**config.mk**
```make
export PLATFORM = ihp-sg13g2
export DESIGN_NAME = ls_queue
export DESIGN_NICKNAME = d
export VERILOG_FILES = /design/src/rtl/ls_queue.sv
export SDC_FILE = /design/constraint.sdc
export NUM_CORES = 1
export LEC_CHECK = 0
export BUFFER_PORTS_ARGS = -buffer_cell sg13g2_buf_2
export CORE_ASPECT_RATIO = 0.8
export CORE_MARGIN = 20
export CORE_UTILIZATION = 53
export CTS_CLUSTER_SIZE = 4
export DETAILED_ROUTE_END_ITERATION = 10
export GPL_ROUTABILITY_DRIVEN = 0
export HOLD_SLACK_MARGIN = 0.05
export PLACE_DENSITY = 0.79
export SYNTH_ARGS = -nofsm -noshare
export SYNTH_HDL_FRONTEND = slang
export SYNTH_SLANG_ARGS = --single-unit
```
**constraint.sdc**
```tcl
create_clock -name clk -period 3.3 [get_ports clk]
set_input_delay 0.825 -clock clk [delete_from_list [all_inputs] [get_ports clk]]
set_output_delay 0.825 -clock clk [all_outputs]
set_load 0.02 [all_outputs]
```
**src/rtl/ls_queue.sv**
```systemverilog
// ls_queue: in-order load/store queue with CDB operand wakeup and a single memory port.
// Define LS_MISALIGN_CHECK_EN to trap misaligned accesses instead of forcing alignment.

`ifndef LS_QUEUE_TYPES_DEFINED
`define LS_QUEUE_TYPES_DEFINED
`define WORD_T    logic [31:0]
`define REGTAG_T  logic [5:0]
`define REGADDR_T logic [4:0]
`define SINST_T   logic [3:0]
`define UNLOCKED  6'd0
`endif

module ls_queue #(
  parameter int unsigned DEPTH = 4,
  parameter int unsigned PTR_W = $clog2(DEPTH)
) (
  input  logic              clk,
  input  logic              rst,
  input  logic              in_valid,
  output logic              in_ready,
  input  `SINST_T           in_op,
  input  `REGTAG_T          in_tagx,
  input  `REGTAG_T          in_tagy,
  input  `WORD_T            in_datax,
  input  `WORD_T            in_datay,
  input  `WORD_T            in_imm,
  input  `REGADDR_T         in_target,
  input  logic              cdb_en,
  input  `REGTAG_T          cdb_tag,
  input  `WORD_T            cdb_data,
  input  logic              flush,
  output logic              mem_req,
  output logic              mem_we,
  output `WORD_T            mem_addr,
  output `WORD_T            mem_wdata,
  output logic [3:0]        mem_be,
  input  logic              mem_ack,
  input  `WORD_T            mem_rdata,
  output logic              wb_en,
  output `REGADDR_T         wb_target,
  output `WORD_T            wb_data,
  output logic              fault,
  output `WORD_T            fault_addr,
  output logic [PTR_W:0]    count
);

  localparam logic [PTR_W:0] FULL = (PTR_W+1)'(DEPTH);

  typedef enum logic [1:0] {IDLE, REQ, WB} state_t;

  state_t state, state_n;

  logic [DEPTH-1:0] ent_valid;
  `SINST_T          ent_op     [DEPTH];
  `REGTAG_T         ent_tagx   [DEPTH];
  `REGTAG_T         ent_tagy   [DEPTH];
  `WORD_T           ent_datax  [DEPTH];
  `WORD_T           ent_datay  [DEPTH];
  `WORD_T           ent_imm    [DEPTH];
  `REGADDR_T        ent_target [DEPTH];

  logic [PTR_W-1:0] head, tail;
  logic             push, pop, keep;
  logic             start, done, mis_pop;
  logic             head_ready;
  `SINST_T          hd_op;
  `WORD_T           hd_addr, hd_addr_al;
  logic [1:0]       acc_size;
  logic             acc_zext;
  `REGADDR_T        acc_target;
  logic             kill;

  // Clear the address bits below the access size.
  function automatic logic [31:0] align_addr(input logic [31:0] a, input logic [1:0] size);
    case (size)
      2'b00:   align_addr = a;
      2'b01:   align_addr = {a[31:1], 1'b0};
      default: align_addr = {a[31:2], 2'b00};
    endcase
  endfunction

  function automatic logic [3:0] byte_en(input logic [1:0] size, input logic [1:0] lane);
    case (size)
      2'b00:   byte_en = 4'b0001 << lane;
      2'b01:   byte_en = 4'b0011 << lane;
      default: byte_en = 4'b1111;
    endcase
  endfunction

  // Pull the addressed lane out of the read word and extend it to 32 bits.
  function automatic logic [31:0] load_extract(input logic [31:0] rd, input logic [1:0] lane,
                                               input logic [1:0] size, input logic zext);
    logic [7:0]  b;
    logic [15:0] h;
    b = rd[{lane, 3'b000} +: 8];
    h = rd[{lane[1], 4'b0000} +: 16];
    case (size)
      2'b00:   load_extract = zext ? {24'd0, b} : {{24{b[7]}}, b};
      2'b01:   load_extract = zext ? {16'd0, h} : {{16{h[15]}}, h};
      default: load_extract = rd;
    endcase
  endfunction

  assign in_ready   = (count != FULL);
  assign hd_op      = ent_op[head];
  assign hd_addr    = ent_datax[head] + ent_imm[head];
  assign hd_addr_al = align_addr(hd_addr, hd_op[1:0]);
  assign head_ready = ent_valid[head] && (ent_tagx[head] == `UNLOCKED) &&
                      (ent_tagy[head] == `UNLOCKED);

`ifdef LS_MISALIGN_CHECK_EN
  logic hd_mis;
  assign hd_mis = ((hd_op[1:0] == 2'b01) && hd_addr[0]) ||
                  (hd_op[1] && (hd_addr[1:0] != 2'b00));
`endif

  assign push = in_valid && in_ready && !flush;
  assign pop  = done || mis_pop;
  assign keep = (state == REQ) && !mem_ack;

  always_ff @(posedge clk or posedge rst) begin
    if (rst) state <= IDLE;
    else     state <= state_n;
  end

  // Issue control: the head is launched only when both operands are present.
  always_comb begin
    state_n = state;
    start   = 1'b0;
    done    = 1'b0;
    mis_pop = 1'b0;
    unique case (state)
      IDLE: begin
        if (head_ready && !flush) begin
`ifdef LS_MISALIGN_CHECK_EN
          if (hd_mis) begin
            mis_pop = 1'b1;
          end else begin
            start   = 1'b1;
            state_n = REQ;
          end
`else
          start   = 1'b1;
          state_n = REQ;
`endif
        end
      end
      REQ: begin
        if (mem_ack) begin
          done    = 1'b1;
          state_n = (mem_we || kill || flush) ? IDLE : WB;
        end
      end
      WB:      state_n = IDLE;
      default: state_n = IDLE;
    endcase
  end

  // Pointers and occupancy; a flush keeps only an in-flight head entry.
  always_ff @(posedge clk or posedge rst) begin
    if (rst) begin
      head  <= '0;
      tail  <= '0;
      count <= '0;
    end else if (flush) begin
      head  <= head + PTR_W'(pop);
      tail  <= (state == REQ) ? head + PTR_W'(1) : head;
      count <= keep ? (PTR_W+1)'(1) : '0;
    end else begin
      head  <= head + PTR_W'(pop);
      tail  <= tail + PTR_W'(push);
      count <= count + (PTR_W+1)'(push) - (PTR_W+1)'(pop);
    end
  end

  always_ff @(posedge clk or posedge rst) begin
    if (rst) begin
      ent_valid <= '0;
    end else begin
      if (pop) ent_valid[head] <= 1'b0;
      if (flush) begin
        for (int unsigned i = 0; i < DEPTH; i++) begin
          if (!(keep && (PTR_W'(i) == head))) ent_valid[PTR_W'(i)] <= 1'b0;
        end
      end
      if (push) ent_valid[tail] <= 1'b1;
    end
  end

  // Entry payload with CDB wakeup, including capture of a same-cycle broadcast on enqueue.
  always_ff @(posedge clk) begin
    for (int unsigned i = 0; i < DEPTH; i++) begin
      if (cdb_en && ent_valid[PTR_W'(i)] && (cdb_tag != `UNLOCKED)) begin
        if (ent_tagx[PTR_W'(i)] == cdb_tag) begin
          ent_tagx[PTR_W'(i)]  <= `UNLOCKED;
          ent_datax[PTR_W'(i)] <= cdb_data;
        end
        if (ent_tagy[PTR_W'(i)] == cdb_tag) begin
          ent_tagy[PTR_W'(i)]  <= `UNLOCKED;
          ent_datay[PTR_W'(i)] <= cdb_data;
        end
      end
    end
    if (push) begin
      ent_op[tail]     <= in_op;
      ent_imm[tail]    <= in_imm;
      ent_target[tail] <= in_target;
      if (cdb_en && (in_tagx != `UNLOCKED) && (cdb_tag == in_tagx)) begin
        ent_tagx[tail]  <= `UNLOCKED;
        ent_datax[tail] <= cdb_data;
      end else begin
        ent_tagx[tail]  <= in_tagx;
        ent_datax[tail] <= in_datax;
      end
      if (cdb_en && (in_tagy != `UNLOCKED) && (cdb_tag == in_tagy)) begin
        ent_tagy[tail]  <= `UNLOCKED;
        ent_datay[tail] <= cdb_data;
      end else begin
        ent_tagy[tail]  <= in_tagy;
        ent_datay[tail] <= in_datay;
      end
    end
  end

  // Memory request and writeback registers; request fields hold until the ack.
  always_ff @(posedge clk or posedge rst) begin
    if (rst) begin
      mem_req    <= 1'b0;
      mem_we     <= 1'b0;
      mem_addr   <= '0;
      mem_wdata  <= '0;
      mem_be     <= '0;
      wb_en      <= 1'b0;
      wb_target  <= '0;
      wb_data    <= '0;
      acc_size   <= '0;
      acc_zext   <= 1'b0;
      acc_target <= '0;
      kill       <= 1'b0;
    end else begin
      wb_en <= 1'b0;
      if (start) begin
        mem_req    <= 1'b1;
        mem_we     <= hd_op[3];
        mem_addr   <= hd_addr_al;
        mem_be     <= byte_en(hd_op[1:0], hd_addr_al[1:0]);
        mem_wdata  <= ent_datay[head] << {hd_addr_al[1:0], 3'b000};
        acc_size   <= hd_op[1:0];
        acc_zext   <= hd_op[2];
        acc_target <= ent_target[head];
        kill       <= 1'b0;
      end
      if ((state == REQ) && flush) kill <= 1'b1;
      if (done) begin
        mem_req <= 1'b0;
        if (!mem_we && !kill && !flush) begin
          wb_en     <= 1'b1;
          wb_target <= acc_target;
          wb_data   <= load_extract(mem_rdata, mem_addr[1:0], acc_size, acc_zext);
        end
      end
    end
  end

`ifdef LS_MISALIGN_CHECK_EN
  always_ff @(posedge clk or posedge rst) begin
    if (rst) begin
      fault      <= 1'b0;
      fault_addr <= '0;
    end else begin
      fault <= mis_pop;
      if (mis_pop) fault_addr <= hd_addr;
    end
  end
`else
  assign fault      = 1'b0;
  assign fault_addr = '0;
`endif

endmodule
```
**ihp-sg13g2_excerpts/config.mk**
```make
# From ihp-sg13g2/config.mk (excerpt)
# A value set with ?= is a default, which the design's own settings replace.
export DONT_USE_CELLS += \
sg13g2_lgcp_1 \
sg13g2_sighold \
sg13g2_slgcp_1 \
sg13g2_dfrbp_2
export IO_PLACER_V ?= Metal2
export IO_PLACER_H ?= Metal3
export MIN_ROUTING_LAYER    ?= Metal2
export MAX_ROUTING_LAYER    ?= Metal5
```
**ihp-sg13g2_excerpts/tech.lef**
```lef
# From ihp-sg13g2/lef/sg13g2_tech.lef (excerpt)
LAYER Metal1
  TYPE ROUTING ;
  DIRECTION HORIZONTAL ;
  PITCH 0.42 ;
  WIDTH 0.16 ;
END Metal1
LAYER Metal2
  TYPE ROUTING ;
  DIRECTION VERTICAL ;
  PITCH 0.48 ;
  WIDTH 0.20 ;
END Metal2
LAYER Metal3
  TYPE ROUTING ;
  DIRECTION HORIZONTAL ;
  PITCH 0.42 ;
  WIDTH 0.20 ;
END Metal3
LAYER Metal4
  TYPE ROUTING ;
  DIRECTION VERTICAL ;
  PITCH 0.48 ;
  WIDTH 0.20 ;
END Metal4
LAYER Metal5
  TYPE ROUTING ;
  DIRECTION HORIZONTAL ;
  PITCH 0.42 ;
  WIDTH 0.20 ;
END Metal5
# From ihp-sg13g2/lef/sg13g2_stdcell.lef (excerpt)
SITE CoreSite
  CLASS CORE ;
  SIZE 0.48 BY 3.78 ;
END CoreSite
```
**ihp-sg13g2_excerpts/setRC.tcl**
```tcl
# From ihp-sg13g2/setRC.tcl (excerpt)
# kohm/um and pF/um, for estimates until the routed wires are extracted.
set_layer_rc -layer Metal2 -resistance 2.53519E-03 -capacitance 1.69121E-04
set_layer_rc -layer Metal3 -resistance 1.54329E-03 -capacitance 1.82832E-04
set_layer_rc -layer Metal4 -resistance 6.31424E-04 -capacitance 1.66454E-04
set_layer_rc -layer Metal5 -resistance 6.84051E-04 -capacitance 8.57431E-05
set_wire_rc -signal -resistance 2.07259E-03 -capacitance 1.73072E-04
set_wire_rc -clock -resistance 2.48603E-03 -capacitance 1.44812E-04
```
**ihp-sg13g2_excerpts/cells.lib**
```liberty
/* Excerpt of the cell library that the flow read, with its values unchanged. It holds, for a
   selection of cell families, the type with the most total area after synthesis of the first run.
   Some cells of the worst setup path after layout of the first run are included. Delay tables are
   given for some arcs of that path. Where several tables fit an arc's edges, the slowest sets its
   delay; tables that set no delay on this path are left out. Other cells, attributes and tables are
   omitted. */
/* ihp-sg13g2/lib/sg13g2_stdcell_typ_1p20V_25C.lib */
library (sg13g2_stdcell_typ_1p20V_25C) {
  delay_model : table_lookup;
  capacitive_load_unit (1,pf);
  leakage_power_unit : "1pW";
  time_unit : "1ns";
  voltage_unit : "1V";
  nom_temperature : 25;
  nom_voltage : 1.2;
  operating_conditions (sg13g2_stdcell_typ_1p20V_25C) {
    process : 1;
    temperature : 25;
    voltage : 1.2;
  }
  lu_table_template (TIMING_DELAY_7x7ds1) {
    variable_1 : input_net_transition;
    variable_2 : total_output_net_capacitance;
  }
  cell (sg13g2_a221oi_1) {
    area : 14.5152;
    pin (Y) {
      direction : "output";
      function : "!((A1*A2)+(B1*B2)+C1)";
      timing () {
        related_pin : "B1";
        timing_sense : negative_unate;
        timing_type : combinational;
        when : "(A1 * !A2 * B2 * !C1)";
        cell_rise (TIMING_DELAY_7x7ds1) {
          index_1 ("0.0186, 0.0966, 0.174, 0.3294, 0.6408, 1.263, 2.5074");
          index_2 ("0.001, 0.0234, 0.039, 0.0648, 0.108, 0.18, 0.3");
          values ( \
            "0.0954356, 0.296232, 0.433787, 0.660945, 1.04095, 1.67418, 2.72955", \
            "0.122105, 0.32595, 0.464102, 0.691878, 1.0722, 1.70558, 2.76193", \
            "0.141586, 0.351917, 0.490416, 0.718543, 1.0994, 1.73289, 2.78956", \
            "0.169938, 0.40228, 0.54362, 0.772564, 1.15366, 1.78748, 2.84372", \
            "0.207464, 0.48954, 0.64349, 0.881386, 1.26593, 1.90095, 2.95675", \
            "0.254606, 0.618826, 0.801697, 1.06937, 1.4767, 2.12261, 3.17955", \
            "0.323366, 0.80188, 1.03714, 1.36095, 1.83484, 2.5348, 3.6255" \
          );
        }
      }
    }
    pin (A1) {
      direction : "input";
      capacitance : 0.00296655;
    }
    pin (A2) {
      direction : "input";
      capacitance : 0.00300247;
    }
    pin (B1) {
      direction : "input";
      capacitance : 0.00292453;
    }
    pin (B2) {
      direction : "input";
      capacitance : 0.00302059;
    }
    pin (C1) {
      direction : "input";
      capacitance : 0.0028559;
    }
  }
  cell (sg13g2_a22oi_1) {
    area : 10.8486;
    cell_leakage_power : 138.865;
    pin (Y) {
      direction : "output";
      function : "!((A1*A2)+(B1*B2))";
    }
    pin (A1) {
      direction : "input";
      capacitance : 0.00310361;
    }
    pin (A2) {
      direction : "input";
      capacitance : 0.00309569;
    }
    pin (B1) {
      direction : "input";
      capacitance : 0.00303787;
    }
    pin (B2) {
      direction : "input";
      capacitance : 0.00301539;
    }
  }
  cell (sg13g2_and2_2) {
    area : 10.8864;
    pin (X) {
      direction : "output";
      function : "(A*B)";
      timing () {
        related_pin : "B";
        timing_sense : positive_unate;
        timing_type : combinational;
        cell_fall (TIMING_DELAY_7x7ds1) {
          index_1 ("0.0186, 0.0966, 0.174, 0.3294, 0.6408, 1.263, 2.5074");
          index_2 ("0.001, 0.0468, 0.078, 0.1296, 0.216, 0.36, 0.6");
          values ( \
            "0.074497, 0.139171, 0.174708, 0.232381, 0.328443, 0.488032, 0.753832", \
            "0.114146, 0.179688, 0.215261, 0.273043, 0.369015, 0.528655, 0.794549", \
            "0.142229, 0.209803, 0.245501, 0.303353, 0.399345, 0.559058, 0.824932", \
            "0.18397, 0.255724, 0.29167, 0.349391, 0.445371, 0.605014, 0.870596", \
            "0.242549, 0.323511, 0.359714, 0.41697, 0.512888, 0.672195, 0.937362", \
            "0.315957, 0.410957, 0.44954, 0.508176, 0.602222, 0.761617, 1.02617", \
            "0.411332, 0.526276, 0.568827, 0.629233, 0.725502, 0.883789, 1.14748" \
          );
        }
      }
    }
    pin (A) {
      direction : "input";
      capacitance : 0.00253864;
    }
    pin (B) {
      direction : "input";
      capacitance : 0.00255322;
    }
  }
  cell (sg13g2_buf_1) {
    area : 7.2576;
    cell_leakage_power : 110.317;
    pin (X) {
      direction : "output";
      function : "A";
    }
    pin (A) {
      direction : "input";
      capacitance : 0.00226339;
    }
  }
  cell (sg13g2_dfrbpq_1) {
    area : 48.9888;
    cell_leakage_power : 510.516;
    pin (Q) {
      direction : "output";
      function : "IQ";
    }
    pin (CLK) {
      direction : "input";
      capacitance : 0.00276968;
    }
    pin (D) {
      direction : "input";
      capacitance : 0.00141962;
    }
    pin (RESET_B) {
      direction : "input";
      capacitance : 0.00508666;
    }
    ff (IQ,IQN) {
      clear : "RESET_B'";
      clocked_on : "CLK";
      next_state : "D";
    }
  }
  cell (sg13g2_mux4_1) {
    area : 38.1024;
    cell_leakage_power : 464.975;
    pin (X) {
      direction : "output";
      function : "(A0*(!S0*!S1))+(A1*(S0*!S1))+(A2*(!S0*S1))+(A3*(S0*S1))";
      timing () {
        related_pin : "S0";
        timing_sense : negative_unate;
        timing_type : combinational;
        when : "(A2 * !A3 * S1)";
        cell_fall (TIMING_DELAY_7x7ds1) {
          index_1 ("0.0186, 0.0966, 0.174, 0.3294, 0.6408, 1.263, 2.5074");
          index_2 ("0.001, 0.0234, 0.039, 0.0648, 0.108, 0.18, 0.3");
          values ( \
            "0.194835, 0.275779, 0.316005, 0.376246, 0.473544, 0.633285, 0.898353", \
            "0.234428, 0.315231, 0.355565, 0.416041, 0.513167, 0.672991, 0.938279", \
            "0.259685, 0.3404, 0.380296, 0.440952, 0.538142, 0.697789, 0.963171", \
            "0.296848, 0.377372, 0.417106, 0.477745, 0.574825, 0.734406, 0.999884", \
            "0.352369, 0.433161, 0.472763, 0.533236, 0.630368, 0.789764, 1.05485", \
            "0.432988, 0.514317, 0.554269, 0.61458, 0.711835, 0.871289, 1.13639", \
            "0.545097, 0.628162, 0.66899, 0.729649, 0.827378, 0.987331, 1.25271" \
          );
        }
      }
    }
    pin (A0) {
      direction : "input";
      capacitance : 0.0027824;
    }
    pin (A1) {
      direction : "input";
      capacitance : 0.00275974;
    }
    pin (A2) {
      direction : "input";
      capacitance : 0.00278105;
    }
    pin (A3) {
      direction : "input";
      capacitance : 0.00284281;
    }
    pin (S0) {
      direction : "input";
      capacitance : 0.00824878;
    }
    pin (S1) {
      direction : "input";
      capacitance : 0.00501805;
    }
  }
  cell (sg13g2_o21ai_1) {
    area : 9.072;
    cell_leakage_power : 126.64;
    pin (Y) {
      direction : "output";
      function : "!((A1+A2)*B1)";
    }
    pin (A1) {
      direction : "input";
      capacitance : 0.00337155;
    }
    pin (A2) {
      direction : "input";
      capacitance : 0.0033406;
    }
    pin (B1) {
      direction : "input";
      capacitance : 0.00320963;
    }
  }
}
```
* Yosys cells after proc, flatten, opt, wreduce, memory -nomap -nowiden
Memory sizes are Yosys's and may differ from the RTL's. A register that Yosys moved wholly into a read port is not among the register bits.
Cells that the tools add are included.
** Storage, ports and cells
- Flip-flop bits (word level) :: 125
- Memory bits (writable) :: 468
- Logic and storage cells :: 188
- Memories kept :: 7
** Memories
- ent_datax :: depth 4, width 32, read ports 1, clocked after memory_dff 0, wr ports 5, RTL line 57 : `WORD_T ent_datax [DEPTH];
- ent_datay :: depth 4, width 32, read ports 1, clocked after memory_dff 0, wr ports 5, RTL line 58 : `WORD_T ent_datay [DEPTH];
- ent_imm :: depth 4, width 32, read ports 1, clocked after memory_dff 0, wr ports 1, RTL line 59 : `WORD_T ent_imm [DEPTH];
- ent_tagx :: depth 4, width 6, read ports 5, clocked after memory_dff 0, wr ports 5, RTL line 55 : `REGTAG_T ent_tagx [DEPTH];
- ent_tagy :: depth 4, width 6, read ports 5, clocked after memory_dff 0, wr ports 5, RTL line 56 : `REGTAG_T ent_tagy [DEPTH];
- ent_target :: depth 4, width 5, read ports 1, clocked after memory_dff 1, wr ports 1, RTL line 60 : `REGADDR_T ent_target [DEPTH];
- 1 more memories
** Operators by class
- $add $sub $neg :: 6
- $lt $le $gt $ge :: 4
- Equal/unequal tests :: 19
- Shift-type cells :: 5
- Mux-type cells :: 78
- Bitwise operators :: 7
- Reduce and logical (&&, ||, !) cells :: 46
** Operators with widths (count)
- two-way mux 32 bit :: 4
- case mux 32 bit (2 select lines) :: 1
- equality test 6 bit :: 10
- two-way mux 1 bit :: 56
- adder 32 bit :: 1
- indexed part select 32 x 6 -> 16 bit :: 1
- indexed part select 32 x 6 -> 8 bit :: 1
- << shifter 32 x 5 -> 32 bit :: 1
- logical AND 1 bit :: 27
- nonzero test 6 bit :: 3
- zero test 6 bit :: 2
- two-way mux 4 bit :: 3
- two-way mux 6 bit :: 2
- two-way mux 2 bit :: 5
- zero test 2 bit :: 4
- case mux 2 bit (2 select lines) :: 2
- case mux 4 bit (2 select lines) :: 1
- equality test 2 x 1 -> 1 bit (second input constant) :: 3
- < comparator 2 x 3 -> 1 bit (second input constant) :: 2
- adder 2 x 1 -> 2 bit :: 2
- bitwise AND 4 bit :: 1
- demux 1 bit (select 2 bit) :: 2
- equality test 2 bit (first input constant) :: 2
- greater-or-equal comparator 2 x 1 -> 1 bit (second input constant) :: 2
- other kinds (17) :: 27

* Longest topological paths before layout
Gate-level depths: netlist of the first run.
- Depth after elaboration :: 11
- Depth in mapped cells :: 16
- Depth with buffers taken out :: 11

* Least setup slack after synthesis of the first run
Ideal clock, no wire load.
- Kind :: input to register
- Start :: input port cdb_tag[5] (netlist name)
- End :: memory ent_datay[0][27] (netlist name)
- Library setup time :: 125 ps
- Arrival time :: 2107 ps
- Required time :: 3175 ps
- Slack :: 1068 ps
- Cell stages on the path :: 11
- Buffers on the path :: 4
- Path through :: buf_1 > xor2_1 > nor4_1 > nand4_1 > o21ai_1 > buf_1 > nor2_1 > buf_1 > buf_1 > a22oi_1 > o21ai_1
** RTL lines
- from (decl) :: RTL line 29 : input `REGTAG_T cdb_tag,
- to (decl) :: RTL line 58

* Final worst setup path of the first run
- Start :: register head[1]
- End :: register mem_addr[29] (netlist name)
** Between the ends
- Longest elaborated chain between the ends :: 7
- Elaborated cells on any way between the ends :: 14
** Ends and longest elaborated chain
- from (decl) :: RTL line 62 : logic [PTR_W-1:0] head, tail;
- from (signal assigned) :: RTL line 166 : head <= head + PTR_W'(pop);
- from (signal assigned) :: RTL line 170 : head <= head + PTR_W'(pop);
- parallel branches: the longest is 7 deep, another holds memory (4 x 32 bit)
- to (signal assigned) :: RTL line 245 : mem_addr <= hd_addr_al;
- to (decl) :: RTL line 34 : output `WORD_T mem_addr,
Several ways; the timed one is not identified. The select of a mux whose other input is x is not followed.
A chain may end at the register's enable or synchronous reset.

* The excerpt's cells in the synthesized netlist of the first run
** Cells by type
- dfrbpq_1 :: count 598, area of all instances 29295.3 sq um
- mux4_1 :: count 106, area of all instances 4038.9 sq um
- a22oi_1 :: count 326, area of all instances 3536.6 sq um
- o21ai_1 :: count 313, area of all instances 2839.5 sq um
- buf_1 :: count 221, area of all instances 1603.9 sq um
- a221oi_1 :: count 13, area of all instances 188.7 sq um
- and2_2 :: count 1, area of all instances 10.9 sq um
- types not in the excerpt (29) :: count 1049, area of all instances 11804.5 sq um
- all cells :: count 2627, area of all instances 53318.3 sq um

* Cell delays on the worst setup path of the routed design of the first run
Extracted parasitics: loads include the wires, and delays are computed at the effective capacitance, not at the whole load.
** Start of the path
- Kind :: register to register
- Clock arrival at the launching flip-flop :: 0.3920 ns
** Arc by arc
- dfrbpq_1 :: timing arc CLK to Q, transitions rise to rise, input wire delay 0.0000 ns, slew at the input 0.0202 ns, fanout 5, load 0.0306 pF, cell delay 0.2420 ns
- buf_8 :: timing arc A to X, transitions rise to rise, input wire delay 0.0004 ns, slew at the input 0.1296 ns, fanout 8, load 0.0651 pF, cell delay 0.1297 ns
- buf_2 :: timing arc A to X, transitions rise to rise, input wire delay 0.0008 ns, slew at the input 0.0478 ns, fanout 8, load 0.1060 pF, cell delay 0.2206 ns
- buf_1 :: timing arc A to X, transitions rise to rise, input wire delay 0.0049 ns, slew at the input 0.2203 ns, fanout 5, load 0.0578 pF, cell delay 0.2753 ns
- mux4_1 :: timing arc S0 to X, transitions rise to fall, input wire delay 0.0011 ns, slew at the input 0.2398 ns, fanout 4, load 0.0237 pF, cell delay 0.3566 ns
- nand2_1 :: timing arc A to Y, transitions fall to rise, input wire delay 0.0005 ns, slew at the input 0.1012 ns, fanout 3, load 0.0136 pF, cell delay 0.0934 ns
- nand2_1 :: timing arc A to Y, transitions rise to fall, input wire delay 0.0001 ns, slew at the input 0.0817 ns, fanout 2, load 0.0090 pF, cell delay 0.0873 ns
- nor4_1 :: timing arc A to Y, transitions fall to rise, input wire delay 0.0001 ns, slew at the input 0.0700 ns, fanout 1, load 0.0090 pF, cell delay 0.2284 ns
- o21ai_1 :: timing arc B1 to Y, transitions rise to fall, input wire delay 0.0001 ns, slew at the input 0.2042 ns, fanout 1, load 0.0036 pF, cell delay 0.0819 ns
- and2_2 :: timing arc B to X, transitions fall to fall, input wire delay 0.0000 ns, slew at the input 0.0629 ns, fanout 2, load 0.0267 pF, cell delay 0.1332 ns
- o21ai_1 :: timing arc A1 to Y, transitions fall to rise, input wire delay 0.0008 ns, slew at the input 0.0558 ns, fanout 5, load 0.0328 pF, cell delay 0.3029 ns
- nand3_1 :: timing arc A to Y, transitions rise to fall, input wire delay 0.0012 ns, slew at the input 0.3508 ns, fanout 2, load 0.0101 pF, cell delay 0.1948 ns
- a221oi_1 :: timing arc B1 to Y, transitions fall to rise, input wire delay 0.0001 ns, slew at the input 0.1540 ns, fanout 2, load 0.0079 pF, cell delay 0.2008 ns
- or3_1 :: timing arc B to X, transitions rise to rise, input wire delay 0.0001 ns, slew at the input 0.1670 ns, fanout 1, load 0.0046 pF, cell delay 0.1351 ns
- nand3_1 :: timing arc C to Y, transitions rise to fall, input wire delay 0.0000 ns, slew at the input 0.0339 ns, fanout 1, load 0.0028 pF, cell delay 0.0730 ns
** At the end point
- Arrival time :: 3.1572 ns
- Required time :: 3.5696 ns
- Slack :: 0.4124 ns

==> results of run 1 <==
[cell usage after synthesis]
cell      count  share of area (%)
dfrbpq_1    598                 55
a22oi_1     326                6.6
o21ai_1     313                5.3
buf_1       221                3.0
mux2_1      213                7.2
nor2_1      141                1.9
a21oi_1     115                2.0
mux4_1      106                7.6
inv_1       102                1.0
nand2_1      83                1.1
xnor2_1      70                1.9
xor2_1       55                1.5
buf_2        45               0.77
and2_1       43               0.73
nor2b_1      35               0.60
nor4_1       25               0.51
nor3_1       18               0.31
nand3_1      17               0.29
nand4_1      17               0.35
a21o_1       16               0.38
or2_1        14               0.24
a221oi_1     13               0.35
nand2b_1     12               0.20
buf_8         7               0.31
buf_16        4               0.34
buf_4         4               0.11
and3_1        3              0.071
nand3b_1      2              0.048
or3_1         2              0.048
and2_2        1              0.020
and3_2        1              0.024
and4_1        1              0.027
nor4_2        1              0.041
or4_1         1              0.027
tiehi         1              0.014
tielo         1              0.014
[per-stage QoR]
stage / hold WS, ns / total power, mW / setup slack (ns) / utilization [%] / std cells
after floorplan: 0.256 / 23.4 / 0.0448 / - / 3126
after global placement: 0.273 / 26.2 / 0.426 / 60.1 / 3446
after detailed placement: 0.279 / 26.7 / 0.295 / 60.1 / 3446
after CTS: 0.283 / 39.2 / 0.446 / 69.7 / 3656
after global routing: 0.301 / 40.8 / 0.256 / 69.7 / 3656
final: 0.282 / 39.5 / 0.412 / 69.7 / 3656
[per-layer routing]
| layer | wire length (µm) | share of wire, % | vias up | global-route usage [%] |
|---|---|---|---|---|
| Metal4 | 12400 | 8.9 | 28 | 1.99 |
| Metal2 | 69400 | 50 | 12200 | 34.6 |
| Metal5 | 216 | 0.16 | - | 0.0401 |
| Metal1 | - | - | 11700 | - |
| Metal3 | 57100 | 41 | 1470 | 20.2 |
[area by class of cell]
cell class	instances	area share (%)
Sequential cell	598	42.4
Multi-Input combinational cell	1644	30.5
Clock buffer	209	13.7
Timing Repair Buffer	601	7.27
Tie cell	501	5.27
Inverter	102	0.804
Clock inverter	1	0.0105
[registers in the layout, indices dropped and copies added (netlist names), 20 cells and up]
signal / cells
ent_datay: 128
mem_wdata: 32
ent_tagy: 24
ent_datax: 128
ent_tagx: 24
ent_imm: 128
wb_data: 32
mem_addr: 32
ent_target: 20
[final timing paths]
kind	start	slack, ns	endpoint
setup / recovery	head[1]	0.41	mem_addr[29]
hold / removal	mem_wdata[14]	0.28	mem_wdata[14]
setup reg to reg	head[1]	0.41	mem_addr[29]
hold reg to reg	mem_wdata[14]	0.28	mem_wdata[14]
max in group asynchronous	rst	1.70	ent_valid[3]
min in group asynchronous	rst	0.79	acc_size[0]
[layout by cell type, fill, tap and decap left out, types with 33 or more instances in the layout]
master and n:
xnor2_1 70, mux4_1 106, o21ai_1 313, mux2_1 213, buf_16 209, dfrbpq_1 598
tielo 33, a22oi_1 326, xor2_1 55, a21oi_1 115, inv_1 102, nor2b_1 35
and2_1 43, tiehi 468, nor2_1 141, buf_2 323, nand2_1 83, buf_1 271
[logic make-up after synthesis]
family	synth area share (%)
AO/OA/AOI/OAI	14.7
other	0.0272
AND/OR/NAND/NOR	6.58
buffers and inverters	5.57
flip-flops	54.9
multiplexers	14.8
XOR/XNOR	3.40
[worst max-delay path: cells and delay by family, from the launching register on]
family,cells,cell delay [ns]
simple gates,7,0.94
buf+inv,3,0.63
compound gates,3,0.58
mux,1,0.36
flops,1,0.24
[power by group]
group	total (mW)	internal (mW)	switching (mW)
logic	11.1	5.04	6.07
registers	16.0	14.5	1.48
clock network	12.4	9.17	3.20
total	39.5	28.7	10.7
==> metrics.cfg, run 1 <==
[critical_path]
cp_slowest_cell=mux4_1
crit_path_start_kind=flop
critPathMaxStageDelay_ns=0.36
arrival_ns=3.16
timing_worst_setup_path_type=reg -> reg
cp-end-kind=flop
reg2regPathDepth=14
crit_fanout=8
path_cells=buf_8, buf_2, buf_1, mux4_1, nand2_1, nand2_1, nor4_1, o21ai_1, and2_2, o21ai_1, nand3_1, a221oi_1, or3_1, nand3_1
cp_data_required_time_ns=3.57

[sta]
fin_crit_ns=2.89
relSlewSlack_pct=75.5
setup_tns_ns=0
fin_crit_sh_pct=87.5
fin_skew_ns=0.0140
rsz0062_at_grt=no
report.final.slew_viol_count=0
drv_fanout=1
hold_viol=0
fmax_mhz=346
worstMarginPinSlew_ns=0.613
setup_violations=0

[route]
wirelength_mm=139
drt_pass1_iterations=5
drc=0
drt_iter0_drc=2194
num_vias=25400
via_per_inst=6.94
ant_nets=0
wl_per_cell_um=38.0

[min_path]
whs_path_depth=2
hold_path_class=reg -> reg

[clock_tree]
cts_buffers=199
holdBufCountCts=0
clk_latency_ns=0.40
clockBufferDepth=4
cts_tree=built
htree_levels=5
cts_setup_buffers=0
cts_root_buf=buf_16
post_cts_resize_count=0
path_clk_slew_ns=0.02
cts_sinks=598

[global_route]
grt.total_usage_pct=13.8
overflow=0
grt_pass1_vias=25100
grt_start_max_net_pins=17
grt_pass1_wl_mm=202
antenna_found_initial=0

[die]
num_rows=74
io_pins=338
taps=0
coreArea_um2=99100
start_util_pct=53.8
die_w_um=395
die-area_um2=128000
dieHeight_um=324

[power_and_ir_drop]
p_leak_nw=2540
ir_drop_v=0.0128
cellPowerDensity_nw_per_um2=572

[synthesis]
synth.avg_cell_area_um2=20.3
synth_seq_area_share_pct=54.9
synth_area_um2=53300
synth_seq_cells=598
ys_warn_count=1
synth_cell_type_count=36
postSynthCellCount=2627

[finish]
fin_nets=3840
area_delta_synth_final_pct=29.5
fin_area_um2=69000
fillers=3958
drive_above_1_share_pct=14.9
regArea_um2=29300
multi_input_area_um2=21000
num_antenna_cells=0

[placed_design]
hpwl_mm=103
portBuffers=304
placed_cell_area_um2=59600

[status]
status=complete, but fails checks
violations=max-fanout violations

[flow_run]
drv_cap=0

(Power assumes the default switching activity.)
==> inputs of run 2 (changes only) <==
BUFFER_PORTS_ARGS = unset   (was -buffer_cell sg13g2_buf_2)
CORE_UTILIZATION = 56   (was 53)
DONT_BUFFER_PORTS = 1   (was unset)
==> metrics.cfg, run 2 (same netlist as run 1, synthesis figures left out) <==
[clock_tree]
clk_latency_ns=0.39
cts_root_buf=buf_16
cts_tree=built
post_cts_resize_count=0
cts_buffers=199
path_clk_slew_ns=0.02
htree_levels=5
clockBufferDepth=4
cts_setup_buffers=0
cts_sinks=598
holdBufCountCts=0

[critical_path]
startpoint=count[1]
reg2reg_from=count[1]
path_cells=nor3_1, inv_1, nand2_1, nor2_1, nand3_1, nor2_1, buf_8, buf_4, buf_1, buf_1, a22oi_1, o21ai_1
crit_path_start_kind=flop
cp_num_buf_inv=5
cp_top_family=simple AND/OR/NAND/NOR gates
cp-end-kind=flop
crit_fanout=8
cp_slowest_cell=nand3_1
timing_worst_setup_path_type=reg -> reg
critPathMaxStageDelay_ns=0.49
arrival_ns=3.28
cp_data_required_time_ns=3.55

[die]
coreArea_um2=93800
num_rows=72
die-area_um2=122000
die_w_um=385
start_util_pct=56.9
io_pins=338
taps=0
dieHeight_um=316

[global_route]
grt_start_max_net_pins=22
antenna_found_initial=0
overflow=0
grt_pass1_vias=23800
grt.total_usage_pct=14.6
grt_pass1_wl_mm=202

[route]
drt_iter0_drc=2288
ant_nets=0
num_vias=24600
drc=0
wl_per_cell_um=42.0
drt_pass1_iterations=5
wirelength_mm=140
via_per_inst=7.37

[sta]
hold_viol=0
report.final.slew_viol_count=0
drv_fanout=1
fmax_mhz=331
worstMarginPinSlew_ns=0.715
setup_tns_ns=0
rsz0062_at_grt=no
fin_crit_ns=3.03
fin_crit_sh_pct=91.7
fin_ws_ns=0.274
relSlewSlack_pct=71.5
fin_skew_ns=0.00992
setup_violations=0

[status]
violations=max-fanout violations
status=complete, but fails checks

[min_path]
hold_path_class=reg -> reg
worstHoldStart=kill

[flow_run]
drv_cap=0

[power_and_ir_drop]
cellPowerDensity_nw_per_um2=591
ir_drop_v=0.0221
p_leak_nw=2350
swShare_pct=27.6
netSwitchingPower_mw=10.8
power_frac_clock_pct=31.7
intPower_mw=28.4
p_comb_share_pct=26.4
seqPwrFrac_pct=42.0

[placed_design]
dp_slack_ns=0.230
portBuffers=0
hpwl_mm=103

[finish]
num_antenna_cells=0
drive_above_1_share_pct=7.66
fin_nets=3524
layout_common_cells=598 x dfrbpq_1, 468 x tiehi, 326 x a22oi_1
reg.largest.list=ent_datax x128, ent_datay x128, ent_imm x128
area_delta_synth_final_pct=24.2
final_common_cell=dfrbpq_1

==> run 2: cell count changes in the layout (fill, tap and decap cells not counted), sizes merged <==
cell / change
buf: -316
==> run 2: power groups by stage <==
stage / clock network, mW / logic [mW] / registers, mW
3_3_place_gp: 0 / 9.57 / 16.3
6_report: 12.4 / 10.3 / 16.4
4_1_cts: 12.4 / 10.1 / 16.4
2_1_floorplan: 0 / 7.75 / 15.7
5_1_grt: 12.7 / 11.1 / 16.7
3_5_place_dp: 0 / 9.92 / 16.4
==> run 2: stage by stage <==
stage	instance area [µm²]	utilization, %	hold slack (ns)	std cells	total power [mW]
2_1_floorplan	57000	-	0.256	3126	23.4
3_3_place_gp	56700	60.5	0.269	3127	25.8
3_5_place_dp	56800	60.5	0.283	3130	26.3
4_1_cts	66300	70.6	0.285	3340	38.9
5_1_grt	66300	70.6	0.299	3340	40.4
6_report	66300	70.6	0.290	3340	39.2
==> run 2: final timing paths <==
kind	slack, ns	to	depth (start not counted)
max reg2reg	0.27	ent_datax[3][19]	12
max in group asynchronous	1.69	mem_wdata[6]	4
min reg2reg	0.29	state[1]	1
min	0.29	state[1]	1
min in group asynchronous	0.78	mem_wdata[27]	1
max	0.27	ent_datax[3][19]	12
==> run 2: routing by layer <==
metal / wire (µm) / part of all wire, % / up-vias / global-route usage [%]
Metal2: 67800 / 48 / 11900 / 36.6
Metal1: - / - / 11000 / -
Metal3: 58400 / 42 / 1644 / 21.6
Metal4: 13800 / 9.8 / 29 / 1.87
Metal5: 204 / 0.15 / - / 0
==> run 2: worst register-to-register path, stage by stage (launching register included) <==
cell      delay, ns
dfrbpq_1       0.32
nor3_1         0.10
inv_1          0.15
nand2_1        0.20
nor2_1         0.32
nand3_1        0.49
nor2_1         0.37
buf_8          0.18
buf_4          0.10
buf_1          0.15
buf_1          0.25
a22oi_1        0.17
o21ai_1        0.07
==> run 2: final cells by class <==
cell class,instances,area (µm²)
flip-flops and latches,598,29300
fillers,3603,27500
multi-input cells,1644,21000
clock buffers,209,9480
tie cells,501,3640
repair buffers,285,2230
inverters,102,555
clock inverters,1,7.26
==> inputs of run 3 (changes only) <==
CORE_UTILIZATION = 60   (was 56)
PLACE_DENSITY = 0.8   (was 0.79)
clock period = 3.7 ns   (was 3.3 ns; I/O delays follow)
==> metrics.cfg, run 3 (same netlist as run 1, synthesis figures left out) <==
[status]
status=complete, but fails checks
violations=max-fanout violations

[global_route]
grt.total_usage_pct=15.4
grt_pass1_wl_mm=201
grt.metal3_usage_pct=23.2
gr-usage-metal2_pct=37.4
grt_pass1_vias=24000
grt_start_max_net_pins=22
antenna_found_initial=0
grt-busiest-layer=Metal2
overflow=0
grtUsagemetal4_pct=2.64

[power_and_ir_drop]
ir_drop_v=0.00960
p_leak_nw=1930
cellPowerDensity_nw_per_um2=528

[sta]
setup_tns_ns=0
worstMarginPinSlew_ns=0.660
relSlewSlack_pct=73.7
fin_skew_ns=0.0124
drv_fanout=1
fin_crit_ns=3.00
report.final.slew_viol_count=0
fin_crit_sh_pct=81.1
setup_violations=0
hold_viol=0
rsz0062_at_grt=no
fmax_mhz=333

[clock_tree]
cts_root_buf=buf_16
clk_latency_ns=0.39
clockBufferDepth=4
cts_tree=built
htree_levels=5
holdBufCountCts=0
cts_setup_buffers=0
path_clk_slew_ns=0.02
post_cts_resize_count=0
cts_sinks=598
cts_buffers=199

[finish]
fin_area_um2=66200
stdcell_count=3336
fin_nets=3520
area_delta_synth_final_pct=24.1
fillers=3055
drive_above_1_share_pct=7.40
final_common_cell=dfrbpq_1
num_antenna_cells=0
layout_common_cells=598 x dfrbpq_1, 468 x tiehi, 326 x a22oi_1
reg.largest.list=ent_datax x128, ent_datay x128, ent_imm x128

[critical_path]
arrival_ns=3.26
r2r_end=mem_addr[29]
startpoint=head[0]
timing_worst_setup_path_type=reg -> reg
crit_path_start_kind=flop
cp_data_required_time_ns=3.96
cp-end-kind=flop
r2r_setup_slack_ns=0.70
crit_fanout=8
reg2regPathDepth=14
reg2reg_from=head[0]

[die]
taps=0
io_pins=338
coreArea_um2=86900
num_rows=69
dieHeight_um=307
start_util_pct=61.4
die-area_um2=114000
die_w_um=373

[flow_run]
drv_cap=0

[min_path]
whs_path_depth=1
worstHoldStart=kill
hold_path_class=reg -> reg
min_delay_worst_endpoint=state[1]

[placed_design]
placed_cell_area_um2=56700
hpwl_mm=102
portBuffers=0
numPlacedInstances=3126

[route]
via_per_inst=7.32
drt_pass1_iterations=5
drc=0
drt_iter0_drc=2173
wirelength_mm=140
num_vias=24400
wl_per_cell_um=42.0
ant_nets=0

run 3: cell count changes in the layout (fill, tap and decap cells not counted), sizes merged:
cell / previous run / this run
buf: 494 / 490
run 3: where the power goes:
group          internal (mW)  switching [mW]
clock network           8.18            2.87
logic                   4.18            5.02
registers               12.9            1.74
run 3: worst max-delay path by stage:
stage,endpoint,cells after the start
final,mem_addr[29],14
after global routing,mem_addr[29],14
after CTS,mem_addr[29],14
after detailed placement,mem_addr[29],14
after global placement,ent_datay[0][30],9
after floorplan,acc_size[0],1
run 3: through the flow:
stage          worst slack (ns)  hold slack (ns)  util (%)  power [mW]
2_1_floorplan             0.345            0.256         -        20.9
3_3_place_gp              0.874            0.263      65.2        23.0
3_5_place_dp              0.825            0.280      65.2        23.4
4_1_cts                   0.763            0.302      76.2        34.7
5_1_grt                   0.421            0.310      76.2        36.1
6_report                  0.701            0.299      76.2        34.9
run 3: layout make-up:
cell class | count | area [µm²] | share of cell area, %
clock buffers | 209 | 9480 | 14.3
clock inverters | 1 | 7.26 | 0.0110
inverters | 102 | 555 | 0.839
multi-input cells | 1644 | 21000 | 31.8
flip-flops and latches | 598 | 29300 | 44.3
tie cells | 501 | 3640 | 5.50
repair buffers | 281 | 2150 | 3.24
run 3: layer usage:
| layer | part of all wire (%) | vias up | wire length (µm) |
|---|---|---|---|
| Metal3 | 42 | 1504 | 58400 |
| Metal2 | 48 | 11800 | 67500 |
| Metal4 | 9.6 | 56 | 13500 |
| Metal5 | 0.55 | - | 769 |
| Metal1 | - | 11100 | - |
run 3: critical path, cell delays in order (launching register included):
cell and delay [ns]:
dfrbpq_1 0.29, buf_2 0.23, buf_1 0.24, buf_1 0.30, mux4_1 0.35, nand2_1 0.07
nand2_1 0.08, nor4_1 0.27, o21ai_1 0.09, and2_2 0.13, o21ai_1 0.24, nand3_1 0.16
a221oi_1 0.20, or3_1 0.14, nand3_1 0.07
